--- config.mk ---
export PLATFORM = ihp-sg13g2
export DESIGN_NAME = float_accumulator
export DESIGN_NICKNAME = d
export VERILOG_FILES = /design/src/rtl/float_accumulator.sv
export SDC_FILE = /design/constraint.sdc
export NUM_CORES = 1
export LEC_CHECK = 0
export BUFFER_PORTS_ARGS = -buffer_cell sg13g2_buf_2
export CELL_PAD_IN_SITES_DETAIL_PLACEMENT = 1
export CELL_PAD_IN_SITES_GLOBAL_PLACEMENT = 1
export CORE_MARGIN = 22
export CORE_UTILIZATION = 33
export DETAILED_ROUTE_END_ITERATION = 12
export PLACE_DENSITY = 0.79
export SLEW_MARGIN = 15
export SYNTH_ARGS = -nofsm -noshare
export SYNTH_HDL_FRONTEND = slang
export SYNTH_SLANG_ARGS = --single-unit
--- constraint.sdc ---
create_clock -name clk -period 1 [get_ports clk]
set_input_delay 0.1 -clock clk [delete_from_list [all_inputs] [get_ports clk]]
set_output_delay 0.1 -clock clk [all_outputs]
set_load 0.005 [all_outputs]
--- src/rtl/float_accumulator.sv ---
// Streaming FP32 burst reducer around an external combinational adder.
// Handles zero operands and exact cancellation the adder does not.
module float_accumulator #(
  parameter int CNT_W = 8
) (
  input  logic             clk,
  input  logic             reset_n,
  input  logic             clear,
  input  logic             in_valid,
  output logic             in_ready,
  input  logic [31:0]      in_data,
  input  logic             in_last,
  output logic             out_valid,
  input  logic             out_ready,
  output logic [31:0]      out_data,
  output logic [CNT_W-1:0] out_count,
  output logic             out_ovf,
  output logic [31:0]      add_a,
  output logic [31:0]      add_b,
  input  logic [31:0]      add_y
);

  typedef enum logic [1:0] {
    EMPTY = 2'd0,
    ACC   = 2'd1,
    DONE  = 2'd2
  } state_e;

  localparam logic [CNT_W-1:0] CNT_MAX = {CNT_W{1'b1}};
  localparam logic [CNT_W-1:0] CNT_ONE = {{(CNT_W-1){1'b0}}, 1'b1};

  state_e           state_q, state_d;
  logic [31:0]      acc_q, acc_d;
  logic [CNT_W-1:0] count_q, count_d;
  logic             ovf_q, ovf_d;

  logic acc_hs;
  logic in_zero;
  logic acc_zero;
  logic cancel;

  assign add_a = acc_q;
  assign add_b = in_data;

  assign in_zero  = (in_data[30:23] == 8'h00);
  assign acc_zero = (acc_q[30:23] == 8'h00);
  assign cancel   = (acc_q[30:0] == in_data[30:0]) &&
                    (acc_q[31] != in_data[31]);

  // Handshakes, next-state and accumulator update selection.
  always_comb begin
    state_d   = state_q;
    acc_d     = acc_q;
    count_d   = count_q;
    ovf_d     = ovf_q;
    in_ready  = (state_q != DONE);
    acc_hs    = in_valid && in_ready;
    out_valid = 1'b0;
    out_data  = 32'h0;
    out_count = '0;
    out_ovf   = 1'b0;

    unique case (state_q)
      EMPTY: begin
        if (acc_hs) begin
          acc_d   = in_zero ? 32'h0 : in_data;
          count_d = CNT_ONE;
          state_d = in_last ? DONE : ACC;
        end
      end
      ACC: begin
        if (acc_hs) begin
          if (in_zero) begin
            acc_d = acc_q;
          end else if (acc_zero) begin
            acc_d = in_data;
          end else if (cancel) begin
            acc_d = 32'h0;
          end else begin
            acc_d = add_y;
            ovf_d = ovf_q | (add_y[30:23] == 8'hFF);
          end
          count_d = (count_q == CNT_MAX) ? count_q : count_q + CNT_ONE;
          state_d = in_last ? DONE : ACC;
        end
      end
      DONE: begin
        out_valid = 1'b1;
        out_data  = acc_q;
        out_count = count_q;
        out_ovf   = ovf_q;
        if (out_ready) begin
          state_d = EMPTY;
          acc_d   = 32'h0;
          count_d = '0;
          ovf_d   = 1'b0;
        end
      end
      default: begin
        state_d = EMPTY;
      end
    endcase

    if (clear) begin
      state_d = EMPTY;
      acc_d   = 32'h0;
      count_d = '0;
      ovf_d   = 1'b0;
    end
  end

  // State registers with synchronous active-low reset.
  always_ff @(posedge clk) begin
    if (!reset_n) begin
      state_q <= EMPTY;
      acc_q   <= 32'h0;
      count_q <= '0;
      ovf_q   <= 1'b0;
    end else begin
      state_q <= state_d;
      acc_q   <= acc_d;
      count_q <= count_d;
      ovf_q   <= ovf_d;
    end
  end

endmodule

==> metrics.md, run 1 <==
| Metric | Value |
|---|---|
| Routed Antenna Nets | 0 |
| Tot GR Track Use | slightly below 10% |
| CTS H-tree depth | 3 |
| Nature of the critical path endpoint | flop |
| Pins over their slew limit | 0 |
| Cts hold-fix bufs | 0 |
| CTS tree | built |
| Leak | 0.4783 uW |
| CTS clk-pin slew, worst paths | about 50 ps |
| Core area | 17,910 um2 |
| Critical Path Source Type | flop |
| Min-delay src | add_y[4] |
| Maximum clock path buffer count | 2 |
| Share of layout cells above drive strength 1 | 40.93% |
| RSZ-0062 raised after global routing | yes |
| Synth top area share | a little over a third |
| Post-Route Utilization | between 50% and 60% |
| Sequential cell area fraction in the yosys report | a little over a third |
| Comb power frac | between 20% and 30% |
| Mean area per synthesized cell | approximately 14 um2 |
| Crit Path Category | flop to flop |
| WL/cell | 30.84 um |
| Switching Fraction | around 23% |
| Layout Nets | about 860 |
| Syn Inst Count | between 400 and 500 |
| DRC Markers | 0 |
| Die area | approximately 32,000 um2 |
| N_taps | 0 |
| Netlist cell types | 32 |
| Multi-input logic area | roughly 3500 um2 |
| Post-DP HPWL | between 15,000 and 20,000 um |
| Worst skew pair latency | about 230 ps |
| Fin Hold WS | 106.1 ps |
| Final min period | 1306 ps |
| Fmax | between 0.7 and 0.8 GHz |
| Crit path buf inv count | 3 |
| Synth warn | 1 |
| Post-Place Worst Slack | -313.2 ps |
| P_sw | about 970 uW |
| Synthesized area | between 6000 and 7000 um2 |
| Crit path launch | add_a[25] |
| TritonRoute pass-1 iters | 4 |
| DR vias/cell | approximately 5.4 |
| Top cells by instance count after synthesis | a21oi_1, o21ai_1, and2_1, dfrbpq_1, buf_1 |
| WP data arrival | ~1400 ps |
| GPL Wtd Cong | slightly below 0.6 |
| Vias in the first global route | about 4,600 |
| Starting DRT DRC Count | 220 |
| Final setup fails | 85 |
| CTS Sinks | 43 |
| Worst Setup Slack, final | -306.2 ps |
| PD cells | 416.3 nW/um2 |
| Layout Skew | between 10 and 15 ps |
| FF-to-FF Start | add_a[25] |
| Fillcell total | between 1,000 and 1,500 |
| Cell taking the most area after synthesis | dfrbpq_1 |
| Std cell rows | 35 |
| Max-cap violations | 0 |
| I/O pin count | between 150 and 200 |
| Grt ovf | 0 |
| Worst vdd ir | around 9000 uV |
| WP data required | around 1100 ps |
| Yosys reg bits | 43 |
| Ys flop type | dfrbpq_1 |
| Hold Crit Class | input port to flop |
| Outcome | finished, violations left |
| Cell Chain, Critical Path | buf_8, nor4_2, and3_1, or3_1, buf_8, buf_16, a21oi_1, a21oi_1 |
| Hold Vio Cnt, Final | 0 |
| Slowest CP cell | dfrbpq_2 |
| Final Cycle Share | 130.6% |
| Seq pwr share | 58.2% |
| Max_slew headroom | between 80 and 90% |
| Largest net degree at the start of global routing | 9 |
| Diode count | 0 |
| Die height | 179.7 um |
| Synth-to-layout area growth | 65.66% |
| Via count | ~4,300 |
| Max incr delay on CP | roughly 210 ps |
| Register area | about 2100 um2 |
| Port-buffer cells | between 150 and 200 |
| Initial antenna violation count | 0 |
| First-pass GRT wire length | approximately 35,000 um |
| CTS Root Cell | buf_4 |
| Top cells by area, synth | dfrbpq_1, a21oi_1, o21ai_1, and2_1, xor2_1 |
| Critical path's top delay family | simple AND/OR/NAND/NOR gates |
| Failing checks | setup timing |
| Cts bufs inserted | 9 |
| Initial Util | between 30% and 40% |
| Chip width | ~180 um |
| P_int | approximately 3200 uW |
| Total Wirelength | about 24,000 um |
| Clk network pwr share | about a fifth |
| Max-fanout violation count | 0 |
| Largest fanout on the critical path | 7 |
| Measured slew at the worst slew-check pin | around 290 ps |
## cells by family (layout without fill, tap and decap cells)
kind of cell              Yosys count  count (layout)  synth area share (%)
AOI/OAI and AO/OA                 152             152                 22.93
and+or+nand+nor                   138             138                 21.71
buffers and inverters              78             386                 12.93
DFF                                43              43                 34.67
xor gates and xnor gates           32              32                 7.644
other                               1              43                0.1194
## stage by stage
stage | instances | power (uW) | TNS, ps | instance area [um2]
finish | 794 | 4191 | -17530 | 10070
global route | 794 | 4345 | -23310 | 10070
CTS | 789 | 4099 | -12380 | 9544
detailed placement | 747 | 3220 | -12190 | 8740
global placement | 747 | 3194 | -8381 | 8740
floorplan | 486 | 2813 | -1339 | 6505
## power groups by stage
| stage | Combinational, uW | Clock, uW | Sequential, uW |
|---|---|---|---|
| finish | 922 | 830 | 2440 |
| global route | 993 | 912 | 2440 |
| CTS | 826 | 839 | 2430 |
| detailed placement | 757 | 0 | 2460 |
| global placement | 733 | 0 | 2460 |
| floorplan | 340 | 0 | 2470 |
## sequential cells by signal (all words and copies together), names as in the netlist
register and cells:
count_q 8, ovf_q 1, state_q 2, add_a 32
## worst paths after layout
path	to	slack, ps	cells after the start
setup / recovery	add_a[19]	-310	8
hold / removal	add_a[4]	110	4
setup reg to reg	add_a[19]	-310	8
hold reg to reg	ovf_q	340	2
## per-layer routing
layer | vias up | wire (um) | GRT usage [%]
Metal1 | 2183 | - | -
Metal2 | 2049 | 13170 | 24.37
Metal3 | 81 | 10780 | 15.57
Metal4 | 2 | 542 | 0
Metal5 | - | 3 | 0
## cell type report
class / instances / area share (%)
multi-input combinational: 322 / 34.63
clock inverter: 5 / 0.2704
clock buffer: 11 / 1.442
tie: 43 / 3.100
timing repair buffer: 359 / 38.66
sequential: 43 / 21.25
inverter: 11 / 0.6489
## worst reg2reg max path, stage delays in order (launching register included)
cell and delay (ps):
dfrbpq_2 210, buf_8 90, nor4_2 210, and3_1 190
or3_1 150, buf_8 120, buf_16 80, a21oi_1 60
a21oi_1 80
## layout by cell type, fill, tap and decap left out, drive strengths merged, types with 2 or more instances in the layout
cell,count
buf,370
o21ai,73
a21oi,73
and2,69
tiehi,43
dfrbpq,43
xor2,31
inv,16
nor4,13
nor2,13
nand2,12
nand4,8
nand3,6
a22oi,5
nand2b,4
nor2b,3
nor3,2
nand3b,2
or2,2
and4,2
## what timing repair did
| action | CTS | global route |
|---|---|---|
| setup endpoints to repair | 85 | 85 |
| setup buffers | 26 | 10 |
| gates resized for setup | 61 | 64 |
| pin swaps | 35 | 54 |
No activity file was read; power rests on OpenSTA's default activity.
==> run 2, diff against run 1 <==
--- a/config.mk
+++ b/config.mk
@@ -9,9 +9,9 @@
 export CELL_PAD_IN_SITES_DETAIL_PLACEMENT = 1
 export CELL_PAD_IN_SITES_GLOBAL_PLACEMENT = 1
 export CORE_MARGIN = 22
-export CORE_UTILIZATION = 33
+export CORE_UTILIZATION = 30
 export DETAILED_ROUTE_END_ITERATION = 12
-export PLACE_DENSITY = 0.79
+export PLACE_DENSITY = 0.73
 export SLEW_MARGIN = 15
 export SYNTH_ARGS = -nofsm -noshare
 export SYNTH_HDL_FRONTEND = slang
==> run 2 against run 1 <==
Effect of this change: the flow still finishes with violations (setup timing); sequential cell count unchanged; die area up 7.5%; largest cell class unchanged; non-clock buffer count rose by 9; largest power group unchanged; count of clock-buffer cells in the layout unchanged; power up 9.3%; fmax up 1.3%; clock power grew 47%; global-route usage decreased by 0.92 points; core utilization shrank 5.7 points.
==> metrics.md, run 2 (synthesis results as in run 1) <==
| Metric | Value |
|---|---|
| WHS Endpoint | add_a[4] |
| Largest fanout on the critical path | 8 |
| Pins over their slew limit | 0 |
| Final setup fails | between 80 and 90 |
| Post-DP HPWL | around 19,000 um |
| Tot GR Track Use | ~8.8% |
| First-pass GRT wire length | between 30,000 and 40,000 um |
| Fmax | between 0.7 and 0.8 GHz |
| CTS H-tree depth | 3 |
| FF-to-FF path depth | 7 |
| Layout Skew | approximately 4.8 ps |
| Critical Path Source Type | flop |
| Die area | about 35,000 um2 |
| CTS tree | built |
| Comb power frac | between 20% and 30% |
| Placed insts | around 750 |
| Fillcell total | 1,496 |
| Grt ovf | 0 |
| GPL Wtd Cong | around 0.6 |
| Finished Layout Cells | 803 |
| Seq pwr share | a little over half |
| Via count | 4,347 |
| Min-delay src | add_y[4] |
| Nature of the critical path endpoint | flop |
| Switching Fraction | 22.02% |
| WL/cell | approximately 30 um |
| FF-to-FF Start | add_a[23] |
| Final min period | roughly 1300 ps |
| Routed Antenna Nets | 0 |
| Post-Place Worst Slack | -352.5 ps |
| Final Cycle Share | 129.0% |
| Layout Nets | between 800 and 900 |
| Core area | a little under 20,000 um2 |
| Worst skew pair latency | 180 ps |
| Vias in the first global route | between 4,000 and 5,000 |
| TritonRoute pass-1 iters | 4 |
| PD cells | 456.8 nW/um2 |
| Cell Area, Placed | 8925 um2 |
| Synth-to-layout area growth | 65.12% |
| CTS clk-pin slew, worst paths | about 30 ps |
| Share of layout cells above drive strength 1 | between 30% and 40% |
| Most common cell after layout, fill and taps aside | buf_2 |
| Die height | about 190 um |
| Clk network pwr share | 26.5% |
| Max-fanout violation count | 0 |
| N_taps | 0 |
| Chip width | between 150 and 200 um |
| Starting DRT DRC Count | between 200 and 300 |
| Max-cap violations | 0 |
| Largest net degree at the start of global routing | 9 |
| DR vias/cell | between 5 and 6 |
| Outcome | finished, violations left |
| Diode count | 0 |
| Hold Vio Cnt, Final | 0 |
| Std cell rows | 37 |
| I/O pin count | approximately 180 |
| Leak | 0.6029 uW |
| Initial antenna violation count | 0 |
| Failing checks | setup timing |
| Crit path launch | add_a[23] |
| Crit Path Category | flop to flop |
| Total Wirelength | approximately 24,000 um |
| Cts bufs inserted | 9 |
| FF-to-FF End | add_a[6] |
| Worst Setup Slack, final | -290.0 ps |
| R2r setup slk | -290 ps |
| WP data arrival | 1350 ps |
| CTS Root Cell | buf_8 |
| DRC Markers | 0 |
| P_sw | about 1000 uW |
| Maximum clock path buffer count | 2 |
| Max_slew headroom | about nine tenths |
| Hold Crit Class | input port to flop |
| CTS Sinks | 43 |
| Initial Util | around 31% |
| Sum of negative setup slack | -13,360 ps |
| Measured slew at the worst slew-check pin | between 200 and 250 ps |
| WP data required | roughly 1100 ps |
| Largest register FFs | 32 |
| Cts hold-fix bufs | 0 |
| Commonest cells after routing, fill and taps aside | buf_2, buf_1, o21ai_1 |
| P_int | about 3600 uW |
| RSZ-0062 raised after global routing | yes |
| Cell area after layout | approximately 10,000 um2 |
| Hold Crit Depth | 4 |
| Worst vdd ir | between 5000 and 6000 uV |
| Port-buffer cells | 176 |
| Fin Hold WS | between 150 and 200 ps |
run 2: worst max-delay path by stage:
stage / endpoint / cells after the start
floorplan: add_a[10] / 7
global placement: add_a[22] / 7
detailed placement: add_a[6] / 7
CTS: add_a[29] / 7
global route: add_a[1] / 7
finish: add_a[6] / 7
run 2: cell type report:
cell class	instances	area, um2	share of cell area (%)
Multi-Input combinational cell	322	3351	33.40
Sequential cell	43	2141	21.34
Clock inverter	5	27.22	0.2712
Timing Repair Buffer	368	3910	38.97
Inverter	11	65.32	0.6510
Tie cell	43	312.1	3.110
Clock buffer	11	226.8	2.260
run 2: worst max-delay path, cell delays in order, from the launching register on:
cell	delay, ps
dfrbpq_2	200
xor2_1	130
nor4_2	190
nand4_1	190
buf_2	150
buf_8	100
o21ai_1	120
a21oi_1	80
run 2: repair_timing:
item / in CTS / in global routing
setup buffers: 31 / 21
endpoints found under the setup margin: 83 / 85
gates resized for setup: 36 / 47
pin swaps: 45 / 50
run 2: per-stage QoR:
step | utilization (%) | total power, uW
after global routing | 50.49 | 4741
after CTS | 48.71 | 4549
after floorplan | - | 2813
final | 50.49 | 4583
after global placement | 44.91 | 3253
after detailed placement | 44.91 | 3279
run 2: power groups by stage:
stage	Combinational (uW)	Clock, uW	Sequential, uW
3_3_place_gp	791	0	2460
5_1_grt	991	1300	2450
6_report	920	1220	2450
2_1_floorplan	340	0	2470
3_5_place_dp	815	0	2460
4_1_cts	871	1230	2440
run 2: routing by layer:
| metal | GRT usage [%] | vias up | routed length [um] |
|---|---|---|---|
| Metal1 | - | 2208 | - |
| Metal2 | 22.68 | 2040 | 13300 |
| Metal5 | 0 | - | 0 |
| Metal3 | 13.44 | 99 | 10160 |
| Metal4 | 0.2380 | 0 | 620 |
==> run 3, diff against run 2 <==
--- a/config.mk
+++ b/config.mk
@@ -8,6 +8,7 @@
 export BUFFER_PORTS_ARGS = -buffer_cell sg13g2_buf_2
 export CELL_PAD_IN_SITES_DETAIL_PLACEMENT = 1
 export CELL_PAD_IN_SITES_GLOBAL_PLACEMENT = 1
+export CORE_ASPECT_RATIO = 0.6
 export CORE_MARGIN = 22
 export CORE_UTILIZATION = 30
 export DETAILED_ROUTE_END_ITERATION = 12
==> run 3 against run 2 <==
Effect of this change: the run still ends with setup timing unresolved; largest power group unchanged; wire length is 4.1% higher; design area is 2.4% lower; non-clock buffer count is 17 lower; first-iteration DRC count is 25% higher; clock power hardly changed; highest routed layer is now Metal5.
==> metrics.md, run 3 (synthesis results as in run 1) <==
| Metric | Value |
|---|---|
| Commonest cells after routing, fill and taps aside | buf_2, buf_1, o21ai_1 |
| Worst Setup Slack, final | -323.0 ps |
| Uppermost layer routed | Metal5 |
| PD cells | about 460 nW/um2 |
| R2r setup slk | -320 ps |
| Nature of the critical path endpoint | flop |
| Slowest CP cell | nor4_2 |
| Die area | 35,130 um2 |
| Chip width | 227.7 um |
| Core area | ~19,000 um2 |
| CTS H-tree depth | 3 |
| Critical path depth | 7 |
| Final min period | 1323 ps |
| Port-buffer cells | roughly 180 |
| FF-to-FF End | add_a[25] |
| Cell area after layout | 9792 um2 |
| Post-Place Worst Slack | -366.0 ps |
| WP data required | ~1100 ps |
| Largest register FFs | 32 |
| Initial Util | between 30% and 40% |
| CTS Sinks | 43 |
| Initial antenna violation count | 0 |
| Metal3 wire length | approximately 12,000 um |
| Crit Path Category | flop to flop |
| Largest net degree at the start of global routing | 9 |
| Hold Crit Class | input port to flop |
| Worst skew pair latency | 180 ps |
| CTS Root Cell | buf_8 |
| RSZ-0062 raised after global routing | yes |
| Metal2 Routed Length | approximately 13,000 um |
| Final Cycle Share | 132.3% |
| Share of layout cells above drive strength 1 | 38.30% |
| Critical path's top delay family | simple AND/OR/NAND/NOR gates |
| Cell Area, Placed | roughly 8700 um2 |
| Crit path launch | add_a[29] |
| Worst vdd ir | around 6600 uV |
| TritonRoute pass-1 iters | 4 |
| Leak | 0.5877 uW |
| Max-cap violations | 0 |
| Die height | 154.2 um |
| Vias in the first global route | between 4,000 and 5,000 |
| Largest fanout on the critical path | 8 |
| Max_slew headroom | 89.07% |
| Metal4 wire length | between 600 and 700 um |
| N_taps | 0 |
| Layout Nets | ~850 |
| CTS clk-pin slew, worst paths | around 30 ps |
| Max incr delay on CP | roughly 200 ps |
| Starting DRT DRC Count | between 300 and 400 |
| WP data arrival | between 1000 and 1500 ps |
| GPL Wtd Cong | around 0.61 |
| Layout Skew | 4.238 ps |
| Crit path buf inv count | 2 |
| Synth-to-layout area growth | 61.15% |
| FF-to-FF Start | add_a[29] |
| Hold Vio Cnt, Final | 0 |
| Most common cell after layout, fill and taps aside | buf_2 |
| Total Wirelength | 25,080 um |
| Failing checks | setup timing |
| Max-fanout violation count | 0 |
| Std cell rows | 28 |
| Maximum clock path buffer count | 2 |
| DRC Markers | 0 |
| Diode count | 0 |
| Fillcell total | around 1,500 |
| Fmax | roughly 0.76 GHz |
| Grt ovf | 0 |
| WL/cell | 31.90 um |
| FF-to-FF path depth | 7 |
| I/O pin count | about 180 |
| Fin Hold WS | around 170 ps |
| Pins over their slew limit | 0 |
| Cts bufs inserted | 9 |
| Routed Antenna Nets | 0 |
| DR vias/cell | between 5 and 6 |
| Outcome | finished, violations left |
| Post-DP HPWL | 20,530 um |
| Measured slew at the worst slew-check pin | between 200 and 300 ps |
| Cell Chain, Critical Path | xor2_1, nor4_2, nand4_1, buf_2, buf_8, o21ai_1, a21oi_1 |
| CP endpoint | add_a[25] |
| Final setup fails | just under 80 |
| CTS tree | built |
| Cts hold-fix bufs | 0 |
| First-pass GRT wire length | between 30,000 and 40,000 um |
| Tot GR Track Use | 9.251% |
| Critical Path Source Type | flop |
| Via count | 4,320 |
run 3: worst min-delay path, delay by kind of cell:
family                 cells  cell delay (ps)
buffers and inverters      1               60
AOI/OAI and AO/OA          2               90
and+or+nand+nor            1               70
run 3: metal layers:
layer	up-vias	track usage, %
Metal5	-	0
Metal4	2	0.1136
Metal3	112	15.49
Metal1	2170	-
Metal2	2036	22.14
run 3: area by class of cell:
type	count	area, um2	share of cell area [%]
Clock inverter	5	27.22	0.2779
Tie cell	43	312.1	3.187
Multi-Input combinational cell	322	3371	34.43
Sequential cell	43	2134	21.79
Inverter	11	65.32	0.6670
Clock buffer	11	226.8	2.316
Timing Repair Buffer	351	3656	37.34
run 3: what timing repair did:
item,CTS,global route
gates resized for setup,73,22
pin swaps,52,55
setup buffers,16,13
cloned,0,0
endpoints found under the setup margin,84,85
run 3: worst min path at each step:
stage	startpoint	to	slack [ps]	depth (start not counted)
6_report	add_y[18]	add_a[18]	170	4
5_1_grt	add_y[7]	add_a[7]	160	4
4_1_cts	add_y[12]	add_a[12]	150	4
3_5_place_dp	count_q[4]	count_q[4]	310	2
3_3_place_gp	count_q[4]	count_q[4]	310	2
2_1_floorplan	in_valid	state_q[0]	230	2
run 3: per-stage QoR:
stage / utilization, % / power [uW] / std cells / setup TNS (ps)
finish: 50.46 / 4541 / 786 / -15710
global route: 50.46 / 4697 / 786 / -20470
CTS: 49.44 / 4531 / 777 / -14580
detailed placement: 45.07 / 3234 / 746 / -16220
global placement: 45.04 / 3207 / 745 / -9665
floorplan: - / 2813 / 486 / -1339
run 3: power breakdown:
group          switching (uW)  internal [uW]  total [uW]
Clock                     521            700        1220
Combinational             459            415         874
Sequential               29.9           2420        2450
Total                    1010           3530        4540
